--- config.mk ---
export PLATFORM = asap7
export DESIGN_NAME = spi_master_flat
export DESIGN_NICKNAME = d
export VERILOG_FILES = /design/src/rtl/spi_master_if.sv /design/src/rtl/spi_master.sv /design/src/flat_wrapper.sv
export SDC_FILE = /design/constraint.sdc
export NUM_CORES = 1
export LEC_CHECK = 0
export ABC_AREA = 1
export CORE_MARGIN = 2
export CORE_UTILIZATION = 50
export CORNER = TC
export CTS_BUF_LIST = BUFx8_ASAP7_75t_R BUFx16f_ASAP7_75t_R
export DETAILED_ROUTE_END_ITERATION = 12
export DONT_BUFFER_PORTS = 1
export HOLD_SLACK_MARGIN = 15.0
export PLACE_DENSITY_LB_ADDON = 0.1
export SLEW_MARGIN = 20
export SYNTH_ARGS = -nofsm -noshare
export SYNTH_HDL_FRONTEND = slang
export SYNTH_SLANG_ARGS = --single-unit
--- constraint.sdc ---
# times in ps, capacitances in fF
create_clock -name clk -period 330 [get_ports clk]
set_clock_uncertainty 5 [all_clocks]
set_input_delay 16.5 -clock clk [delete_from_list [all_inputs] [get_ports clk]]
set_output_delay 16.5 -clock clk [all_outputs]
set_load 2 [all_outputs]
--- src/rtl/spi_master_if.sv ---
// rtl/spi_master_if.sv - host request/response and SPI pin bundle for spi_master
interface spi_master_if;
  logic        start;
  logic        rw;
  logic [6:0]  addr;
  logic [15:0] wdata;
  logic        busy;
  logic        done;
  logic [15:0] rdata;
  logic        sclk;
  logic        csz;
  logic        sdi;
  logic        sdo;

  modport master (
    input  start, rw, addr, wdata, sdo,
    output busy, done, rdata, sclk, csz, sdi
  );

  modport slave (
    output start, rw, addr, wdata, sdo,
    input  busy, done, rdata, sclk, csz, sdi
  );
endinterface

--- src/rtl/spi_master.sv ---
// rtl/spi_master.sv - 24-bit SPI master: addr[6:0], rw, 16 data bits, MSB first
// sclk idles low; sdo is captured on the clk edge that raises sclk.
module spi_master #(
  parameter int CLK_DIV = 4,
  parameter int CS_GAP  = 4
) (
  input  logic         clk,
  input  logic         reset,
  spi_master_if.master bus
);

  typedef enum logic [1:0] {IDLE, SHIFT, CS_HOLD, GAP} state_t;

  localparam logic [7:0] DIV_LAST = 8'(CLK_DIV - 1);
  localparam logic [7:0] GAP_LAST = 8'(CS_GAP - 1);
  localparam logic [4:0] BIT_LAST = 5'd23;
  localparam logic [4:0] BIT_DATA = 5'd8;

  state_t      state_q, state_d;
  logic [7:0]  div_q, div_d;
  logic [4:0]  bit_q, bit_d;
  logic        phase_q, phase_d;
  logic [23:0] sreg_q, sreg_d;
  logic [15:0] cap_q, cap_d;
  logic [15:0] rdata_q, rdata_d;
  logic        rw_q, rw_d;
  logic        done_q, done_d;

  logic sclk_c, csz_c, sdi_c, busy_c, done_c;

  always_ff @(posedge clk) begin
    if (reset) begin
      state_q <= IDLE;
      div_q   <= '0;
      bit_q   <= '0;
      phase_q <= 1'b0;
      sreg_q  <= '0;
      cap_q   <= '0;
      rdata_q <= '0;
      rw_q    <= 1'b0;
      done_q  <= 1'b0;
    end else begin
      state_q <= state_d;
      div_q   <= div_d;
      bit_q   <= bit_d;
      phase_q <= phase_d;
      sreg_q  <= sreg_d;
      cap_q   <= cap_d;
      rdata_q <= rdata_d;
      rw_q    <= rw_d;
      done_q  <= done_d;
    end
  end

  always_comb begin
    state_d = state_q;
    div_d   = div_q;
    bit_d   = bit_q;
    phase_d = phase_q;
    sreg_d  = sreg_q;
    cap_d   = cap_q;
    rdata_d = rdata_q;
    rw_d    = rw_q;
    done_d  = 1'b0;
    sclk_c  = 1'b0;
    csz_c   = 1'b1;
    sdi_c   = 1'b1;
    busy_c  = 1'b0;
    done_c  = 1'b0;

    unique case (state_q)
      IDLE: begin
        // done_q marks the single IDLE cycle following GAP
        done_c = done_q;
        if (bus.start) begin
          state_d = SHIFT;
          sreg_d  = {bus.addr, bus.rw, bus.wdata};
          rw_d    = bus.rw;
          div_d   = '0;
          bit_d   = '0;
          phase_d = 1'b0;
        end
      end

      SHIFT: begin
        busy_c = 1'b1;
        csz_c  = 1'b0;
        sclk_c = phase_q;
        sdi_c  = sreg_q[23];
        if (div_q == DIV_LAST) begin
          div_d = '0;
          if (!phase_q) begin
            phase_d = 1'b1;
            if (bit_q >= BIT_DATA)
              cap_d = {cap_q[14:0], bus.sdo};
          end else begin
            // Next bit is presented on the same cycle sclk falls
            phase_d = 1'b0;
            if (bit_q == BIT_LAST) begin
              state_d = CS_HOLD;
              bit_d   = '0;
            end else begin
              bit_d  = bit_q + 5'd1;
              sreg_d = {sreg_q[22:0], 1'b0};
            end
          end
        end else begin
          div_d = div_q + 8'd1;
        end
      end

      CS_HOLD: begin
        busy_c = 1'b1;
        csz_c  = 1'b0;
        if (div_q == DIV_LAST) begin
          div_d   = '0;
          state_d = GAP;
        end else begin
          div_d = div_q + 8'd1;
        end
      end

      GAP: begin
        busy_c = 1'b1;
        if (div_q == GAP_LAST) begin
          div_d   = '0;
          state_d = IDLE;
          done_d  = 1'b1;
          if (rw_q)
            rdata_d = cap_q;
        end else begin
          div_d = div_q + 8'd1;
        end
      end

      default: begin
        state_d = IDLE;
      end
    endcase
  end

  assign bus.sclk  = sclk_c;
  assign bus.csz   = csz_c;
  assign bus.sdi   = sdi_c;
  assign bus.busy  = busy_c;
  assign bus.done  = done_c;
  assign bus.rdata = rdata_q;

endmodule
--- src/flat_wrapper.sv ---
// flat-port wrapper written by rule: the top's interface ports become plain ports
module spi_master_flat 
#(
  parameter int CLK_DIV = 4,
  parameter int CS_GAP  = 4
)
  (clk, reset, bus_start, bus_rw, bus_addr, bus_wdata, bus_sdo, bus_busy, bus_done, bus_rdata, bus_sclk, bus_csz, bus_sdi);
  spi_master_if bus_i ();
  input  logic clk;
  input  logic reset;
  input wire logic [$bits(bus_i.start)-1:0] bus_start;
  input wire logic [$bits(bus_i.rw)-1:0] bus_rw;
  input wire logic [$bits(bus_i.addr)-1:0] bus_addr;
  input wire logic [$bits(bus_i.wdata)-1:0] bus_wdata;
  input wire logic [$bits(bus_i.sdo)-1:0] bus_sdo;
  output wire logic [$bits(bus_i.busy)-1:0] bus_busy;
  output wire logic [$bits(bus_i.done)-1:0] bus_done;
  output wire logic [$bits(bus_i.rdata)-1:0] bus_rdata;
  output wire logic [$bits(bus_i.sclk)-1:0] bus_sclk;
  output wire logic [$bits(bus_i.csz)-1:0] bus_csz;
  output wire logic [$bits(bus_i.sdi)-1:0] bus_sdi;
  assign bus_i.start = bus_start;
  assign bus_i.rw = bus_rw;
  assign bus_i.addr = bus_addr;
  assign bus_i.wdata = bus_wdata;
  assign bus_i.sdo = bus_sdo;
  assign bus_busy = bus_i.busy;
  assign bus_done = bus_i.done;
  assign bus_rdata = bus_i.rdata;
  assign bus_sclk = bus_i.sclk;
  assign bus_csz = bus_i.csz;
  assign bus_sdi = bus_i.sdi;
  spi_master #(.CLK_DIV(CLK_DIV), .CS_GAP(CS_GAP)) u_core (.clk(clk), .reset(reset), .bus(bus_i));
endmodule
==> impl_metrics.yaml, run 1 <==
global_routing:
  grt_pass1_wl_um: 1700
  grt.total_usage_pct: 5.61
  grt_overflow_total: 0
  grtUsagem4_pct: 2.53
  grt_pass1_vias: 3707
  grt_use_m2_pct: 12.1
  grtUsagem3_pct: 10.3
  busiest_layer: "M2"
  grt_start_max_net_pins: 37
power:
  ir_drop_mv: 6.49
  p_leak_nw: 60.8
  p_total_mw: 1.06
  power.density_nw_per_um2: 15300
worst_setup_path:
  crit_fanout: 24
  reg2reg_from: "u_core.state_q[1]"
  critPathBufInv: 3
  crit_path_start_kind: "flip-flop"
  cp_data_required_time_ps: 367
  worstPathCellList: "NAND2x2 > INVx3 > OAI21x1 > NAND2x2 > INVx5 > OAI21x1 > AOI21x1 > BUFx2"
  crit_family: "buffers and inverters"
  crit_start: "u_core.state_q[1]"
  crit_path_max_incr_delay_ps: 74
  worst_setup_path_end_kind: "flip-flop"
  crit_slowest_cell: "DFFHQNx1"
  path_class: "reg2reg"
  arrival_ps: 345
clock_network:
  cts.clk_slew.worst_paths_ps: 16
  clkSinkCount: 74
  cts_resized: 0
  cts_tree: "done"
  cts_inserted_buffers: 9
  htree_levels: 3
  clockRootBuffer: "BUFx8"
  cts_buffer_depth: 2
  clk_latency_ps: 54
sta:
  min_period_over_period_pct: 93.4
  fmax_mhz: 3250
  fin_crit_ps: 308
  worst_slack_ps: 21.9
  tns_ps: 0
  setup_viol: 0
  slew_violations: 0
  whs_ps: 18.8
  max_slew.worst_pin.slew_ps: 194
  final_hold_viol_count: 0
  rsz0062_at_grt: "false"
  slew_headroom_pct: 39.4
route:
  antenna_left: 0
  dr.pass1.iters: 2
  wl_per_cell_um: 1.60
  drt_iter0_markers: 43
  drc: 0
  wl_um: 1030
  route.vias.total: 3957
  avgViaCountPerCell: 6.17
logic_synthesis:
  synthDominantCellAreaShare_pct: 35.1
  synth_area_per_cell_sq_um: 0.123
  dominantRegCellSynth: "DFFHQNx1"
  ys_top_cells_by_count: "DFFHQNx1, INVx1, NOR2x1"
  synthArstFlopShare_pct: 0
  synth-seq-area-share_pct: 35.1
  ys_top_cells_by_area: "DFFHQNx1, NOR2x1, OAI21x1"
  ys_ff_latch: 74
  syn-num-nets: 529
  syn_inst: 501
  yosys_warnings: 1
  syn_area_sq_um: 61.4
  yosys.area.top_type: "DFFHQNx1"
  ys_types: 25
finish:
  fin_cells: 641
  final_core_util_pct: 58.2
  drive_gt1_share_pct: 29.8
  synthToLayoutAreaGrowth_pct: 12.7
  design_area_sq_um: 69.2
  n_fill_cell: 678
  num_antenna_cells: 0
  nNetsFinal: 585
floorplan:
  die_width_um: 15.1
  num_rows: 40
  ios: 49
  core_area_sq_um: 119
  start_util_pct: 51.6
  fp.dieH_um: 15.1
  die-area_sq_um: 227
placed_design:
  hpwl_um: 721
  pre_cts_ws_ps: 37.0
  place_inst: 567
  placed_area_sq_um: 62.3
  gp_congestion: 0.506
  port_buffers: 0
min_path:
  min_from: "bus_sdo"
  hp-class: "in2reg"
job:
  maxCapViolCount: 0
status:
  run_status: "completed"
final cells by class:
type	instances	area (sq um)	share of cell area (%)
sequential	74	21.6	31.2
inverter	80	3.67	5.31
clock inverter	3	0.190	0.274
clock buffer	12	2.39	3.46
multi-input combinational	319	33.2	48.0
timing repair buffer	73	5.82	8.41
tap	80	2.33	3.37
cells by family after synthesis:
family / synth area share [%]
DFF: 35.1
buffers and inverters: 10.8
and+or+nand+nor: 29.4
AOI/OAI and AO/OA: 24.7
worst paths after layout:
kind | end | cells past startpoint | slack [ps]
setup reg to reg | u_core.sreg_q[0] | 8 | 22
hold reg to reg | u_core.phase_q | 1 | 57
setup / recovery | u_core.sreg_q[0] | 8 | 22
hold / removal | u_core.cap_q[0] | 5 | 19
cell usage in the layout, fill, tap and decap left out, types with 5 or more instances in the layout:
cell type / netlist / routed
INVx1: 74 / 73
OA21x2: 25 / 25
BUFx2: 10 / 59
INVx2: 3 / 6
AND2x2: 38 / 38
BUFx3: 11 / 9
OAI21x1: 52 / 52
NOR2x1: 74 / 74
NAND3x1: 26 / 26
AND3x1: 6 / 6
AOI21x1: 36 / 36
DFFHQNx1: 74 / 74
BUFx8: 0 / 10
BUFx6f: 5 / 5
NAND2x2: 6 / 6
AO21x1: 24 / 24
NAND2x1: 25 / 25
layer usage:
metal | routed length [um] | share of wire, % | up-vias
M5 | 52 | 5.1 | 0
M6 | 0 | 0 | 0
M3 | 469 | 46 | 134
M2 | 421 | 41 | 2094
M7 | 0 | 0 | -
M1 | - | - | 1687
M4 | 84 | 8.2 | 42
worst min-delay path: cells and delay by family:
kind                   cells  cell delay (ps)
buffers and inverters      3               53
AND/OR/NAND/NOR            1               13
AO/OA/AOI/OAI              1                8
sequential cells by signal (all words and copies together) (netlist names):
signal and count:
u_core.sreg_q 24, u_core.bus.rdata 16, u_core.cap_q 16, u_core.div_q 8, u_core.rw_q 1, u_core.bit_q 5
u_core.state_q 2, u_core.phase_q 1, u_core.done_q 1
report_power, final:
part / switching [mW] / internal, mW
Clock: 0.0993 / 0.146
Combinational: 0.303 / 0.153
Sequential: 0.0280 / 0.330
timing repair:
action | 4_1_cts | 5_1_grt
setup endpoints to repair | 0 | 0
hold endpoints to repair | 44 | 0
hold buffers | 59 | 0
setup buffers | 0 | 0
Note: power is estimated with default switching activity, not from simulation.
==> inputs of run 2 (changes only) <==
- CELL_PAD_IN_SITES_DETAIL_PLACEMENT: default -> 1
- CELL_PAD_IN_SITES_GLOBAL_PLACEMENT: default -> 1
==> run 2 against run 1 <==
  * First-iteration DRC count up 100%
  * Fmax decreased by 0.33%
  * Critical endpoint unchanged
  * Clock-buffer cell count fell by 1
  * Largest cell class unchanged
  * Combinational power hardly changed
  * Critical path depth unchanged
  * Highest routed layer unchanged
  * Hold slack worse by 3.0 ps
  * Sequential share of layout area up 0.092 points
  * Final area is 0.29% lower
  * Power is 2.8% lower
  * Cell count increased by 0.16%
  * Register-to-register slack barely moved
  * Sequential cell count stayed put
==> impl_metrics.yaml, run 2 (same netlist as run 1, synthesis figures left out) <==
sta:
  tns_ps: 0
  min_period_over_period_pct: 93.7
  slew_headroom_pct: 33.9
  max_slew.worst_pin.slew_ps: 212
  fin_crit_ps: 309
  final_hold_viol_count: 0
  rsz0062_at_grt: "false"
  worst_slack_ps: 20.9
  setup_viol: 0
  fmax_mhz: 3240
  slew_violations: 0
route:
  wl_um: 1140
  antenna_left: 0
  drc: 0
  avgViaCountPerCell: 6.27
  route.vias.total: 4026
  wl_per_cell_um: 1.77
  drt_iter0_markers: 87
  dr.pass1.iters: 4
finish:
  final_common_cell: "INVx1"
  num_antenna_cells: 0
  design_area_sq_um: 69.0
  nNetsFinal: 585
  fin_cells: 642
  most-common-layout-cells: "INVx1, NOR2x1, DFFHQNx1"
  largest_register_ffs: 24
  largest-register: "u_core.sreg_q"
  synthToLayoutAreaGrowth_pct: 12.4
  drive_gt1_share_pct: 29.4
job:
  maxCapViolCount: 0
clock_network:
  cts_tree: "done"
  cts.clk_slew.worst_paths_ps: 16
  clockRootBuffer: "BUFx8"
  clk_latency_ps: 54
  htree_levels: 3
  cts_inserted_buffers: 9
  clkSinkCount: 74
  cts_buffer_depth: 2
worst_setup_path:
  rrSetupSlack_ps: 21
  crit_fanout: 24
  worstPathCellList: "NAND2x2 > INVx3 > OAI21x1 > NAND2x2 > INVx5 > OAI21x1 > AOI21x1 > BUFx2"
  path_class: "reg2reg"
  crit_family: "buffers and inverters"
  rr_endpoint: "u_core.sreg_q[0]"
  crit_path_max_incr_delay_ps: 77
  r2r.worst_path.cells: 8
  crit_path_start_kind: "flip-flop"
  crit_slowest_cell: "DFFHQNx1"
  critPathBufInv: 3
  crit_start: "u_core.state_q[1]"
  cp_data_required_time_ps: 367
  worst_setup_path_end_kind: "flip-flop"
  arrival_ps: 346
  reg2reg_from: "u_core.state_q[1]"
  cp.depth: 8
power:
  p_total_mw: 1.03
  ir_drop_mv: 7.19
  power.density_nw_per_um2: 14900
  p_leak_nw: 60.8
global_routing:
  grt_pass1_wl_um: 1910
  grt_overflow_total: 0
  grt_pass1_vias: 4134
  grt_start_max_net_pins: 38
  grt.total_usage_pct: 6.34
floorplan:
  start_util_pct: 51.6
  die-area_sq_um: 227
  die_width_um: 15.1
  fp.dieH_um: 15.1
  core_area_sq_um: 119
  ios: 49
  num_rows: 40
placed_design:
  port_buffers: 0
  placed_area_sq_um: 62.6
  pre_cts_ws_ps: 29.1
  gp_congestion: 0.512
  place_inst: 568
  hpwl_um: 786
min_path:
  hp-class: "in2reg"
  hold_depth: 3
  min_from: "bus_start"
  worstHoldEndpoint: "u_core.div_q[0]"
status:
  run_status: "completed"
run 2: layout make-up:
type,instances,area [sq um]
clock buffer,11,1.92
clock inverter,5,0.262
fill,868,50.0
inverter,80,3.67
multi-input combinational,319,33.2
sequential,74,21.6
tap,80,2.33
timing repair buffer,73,6.01
run 2: metal layers:
metal	global-route usage, %	vias up	wire length [um]
M1	-	1688	-
M3	12.7	133	554
M4	2.34	44	75
M2	13.1	2161	445
M5	2.75	0	60
M7	0	-	0
M6	0	0	0
run 2: timing repair:
item | CTS | global route
hold buffers | 58 | 0
endpoints found under the hold margin | 43 | 0
gates resized for setup | 0 | 0
setup buffers | 0 | 0
run 2: metrics by stage:
stage	hold WS, ps	utilization, %
2_1_floorplan	21.2	-
3_3_place_gp	15.0	52.6
3_5_place_dp	16.1	52.6
4_1_cts	15.2	58.0
5_1_grt	17.1	58.0
6_report	15.8	58.0
run 2: power breakdown:
group          internal (mW)  total, mW  switching, mW
Clock                  0.116      0.212         0.0957
Combinational          0.153      0.460          0.307
Sequential             0.330      0.358         0.0283
Total                  0.599       1.03          0.431
run 2: worst max path at each step:
stage                                       to  slack (ps)
after detailed placement  u_core.bus.rdata[15]          29
after global placement          u_core.phase_q          33
after floorplan           u_core.bus.rdata[10]          58
after CTS                     u_core.sreg_q[0]          22
final                         u_core.sreg_q[0]          21
after global routing          u_core.sreg_q[0]          11
run 2: worst min-delay path, delay by kind of cell:
| kind | cells | cell delay, ps |
|---|---|---|
| AO/OA/AOI/OAI | 1 | 36 |
| AND/OR/NAND/NOR | 1 | 18 |
| buffers and inverters | 1 | 16 |
==> inputs of run 3 (changes only) <==
- CORE_UTILIZATION: 50 -> 45
- clock period: 330 -> 390 ps (I/O delays scaled with it)
==> run 3 against run 2 <==
  * Cell count decreased by 0.47%
  * Via count decreased by 0.50%
  * Combinational power decreased by 18%
  * Hold slack improved by 3.7 ps
  * Fmax decreased by 10%
  * Global-route usage decreased by 0.61 points
  * Sequential power decreased by 15%
  * Core utilization decreased by 5.6 points
  * Power decreased by 11%
  * Sequential cell count unchanged
  * Final area about the same
  * Non-clock buffer count decreased by 7
  * Critical endpoint unchanged
==> impl_metrics.yaml, run 3 (same netlist as run 1, synthesis figures left out) <==
route:
  wl_per_cell_um: 1.76
  drt-m2-wl_um: 466
  avgViaCountPerCell: 6.27
  drc: 0
  m3_length_um: 524
  wl_um: 1120
  antenna_left: 0
  wl_m4_um: 76
  route.vias.total: 4006
  dr.pass1.iters: 2
  drt_iter0_markers: 110
worst_setup_path:
  path_class: "reg2reg"
  endpoint: "u_core.sreg_q[0]"
  worstPathCellList: "NAND2x2 > INVx3 > OAI21x1 > NAND2x2 > INVx5 > OAI21x1 > AOI21x1 > BUFx2 > BUFx2"
  crit_fanout: 24
  reg2reg_from: "u_core.state_q[1]"
  worst_setup_path_end_kind: "flip-flop"
  rr_endpoint: "u_core.sreg_q[0]"
  cp_data_required_time_ps: 428
  r2r.worst_path.cells: 9
  crit_path_max_incr_delay_ps: 88
  crit_slowest_cell: "DFFHQNx1"
  crit_start: "u_core.state_q[1]"
  rrSetupSlack_ps: 45
  arrival_ps: 383
  crit_path_start_kind: "flip-flop"
clock_network:
  cts.clk_slew.worst_paths_ps: 17
  clkSinkCount: 74
  cts_tree: "done"
  clk_latency_ps: 55
  cts_buffer_depth: 2
  htree_levels: 3
  clockRootBuffer: "BUFx8"
  cts_resized: 0
  cts_inserted_buffers: 9
  cts_hold_buf: 59
  cts_setup_buffers: 0
placed_design:
  hpwl_um: 766
  port_buffers: 0
  gp_congestion: 0.521
  place_inst: 564
  pre_cts_ws_ps: 76.1
  placed_area_sq_um: 61.7
finish:
  multiInputGateArea_sq_um: 33.2
  seqCellArea_sq_um: 21.6
  design_area_sq_um: 68.9
  nNetsFinal: 578
  drive_gt1_share_pct: 29.0
  fin_cells: 639
  synthToLayoutAreaGrowth_pct: 12.3
  largest_register_ffs: 24
  most-common-layout-cells: "NOR2x1, DFFHQNx1, INVx1"
  num_antenna_cells: 0
  n_fill_cell: 950
  largest-register: "u_core.sreg_q"
power:
  p_leak_nw: 60.1
  ir_drop_mv: 4.48
  power.density_nw_per_um2: 13300
  p_total_uw: 915
global_routing:
  grt_start_max_net_pins: 48
  grt.total_usage_pct: 5.73
  grt_overflow_total: 0
  grt_pass1_wl_um: 1830
  grt_pass1_vias: 3984
sta:
  slew_violations: 0
  final_hold_viol_count: 0
  max_slew.worst_pin.slew_ps: 242
  worst_slack_ps: 45.3
  setup_viol: 0
  fmax_mhz: 2900
  tns_ps: 0
  fin_crit_ps: 345
  slew_headroom_pct: 24.5
  rsz0062_at_grt: "false"
  min_period_over_period_pct: 88.4
floorplan:
  start_util_pct: 46.6
  die-area_sq_um: 246
  num_rows: 42
  core_area_sq_um: 132
  die_width_um: 15.7
  fp.dieH_um: 15.7
  ios: 49
job:
  maxCapViolCount: 0
status:
  run_status: "completed"
min_path:
  hold_depth: 5
  hp-class: "in2reg"
run 3: cell types whose count changed in the layout (fill, tap and decap cells not counted):
cell,previous run,this run
INVx1,76,73
INVx5,1,2
BUFx3,8,4
BUFx8,11,10
BUFx6f,6,3
BUFx16f,0,3
BUFx2,58,59
BUFx10,1,0
run 3: through the flow:
step,utilization (%),hold WS [ps]
finish,52.4,19.5
global route,52.4,21.9
CTS,52.4,17.4
detailed placement,46.9,22.3
global placement,46.9,22.5
floorplan,-,24.2
run 3: area by class of cell:
class | count | share of cell area (%)
timing repair buffer | 66 | 7.38
tap | 84 | 3.55
clock buffer | 13 | 3.93
multi-input combinational | 319 | 48.2
clock inverter | 3 | 0.338
inverter | 80 | 5.33
sequential | 74 | 31.3
run 3: power breakdown:
| group | switching (mW) | leakage (nW) | internal, mW |
|---|---|---|---|
| Combinational | 0.255 | 39.6 | 0.122 |
| Sequential | 0.0267 | 16.3 | 0.279 |
| Clock | 0.0909 | 4.18 | 0.142 |
| Total | 0.373 | 60.1 | 0.542 |
run 3: worst min path at each step:
stage,from,endpoint,slack (ps)
6_report,bus_sdo,u_core.cap_q[0],20
5_1_grt,bus_sdo,u_core.cap_q[0],22
4_1_cts,bus_sdo,u_core.cap_q[0],17
3_5_place_dp,reset,u_core.sreg_q[0],22
3_3_place_gp,reset,u_core.sreg_q[0],23
2_1_floorplan,bus_wdata[0],u_core.sreg_q[0],24
run 3: worst max-delay path, delay by kind of cell (launching register included):
kind | cells | cell delay (ps)
buf+inv | 4 | 104
flops | 1 | 88
simple gates | 2 | 77
compound gates | 3 | 55
run 3: metal layers:
| metal | share of wire, % | global-route usage, % | up-vias |
|---|---|---|---|
| M1 | - | - | 1674 |
| M2 | 41 | 11.8 | 2166 |
| M3 | 47 | 11.3 | 120 |
| M4 | 6.8 | 2.22 | 46 |
| M5 | 5.1 | 2.69 | 0 |
| M6 | 0 | 0 | 0 |
| M7 | 0 | 0 | - |
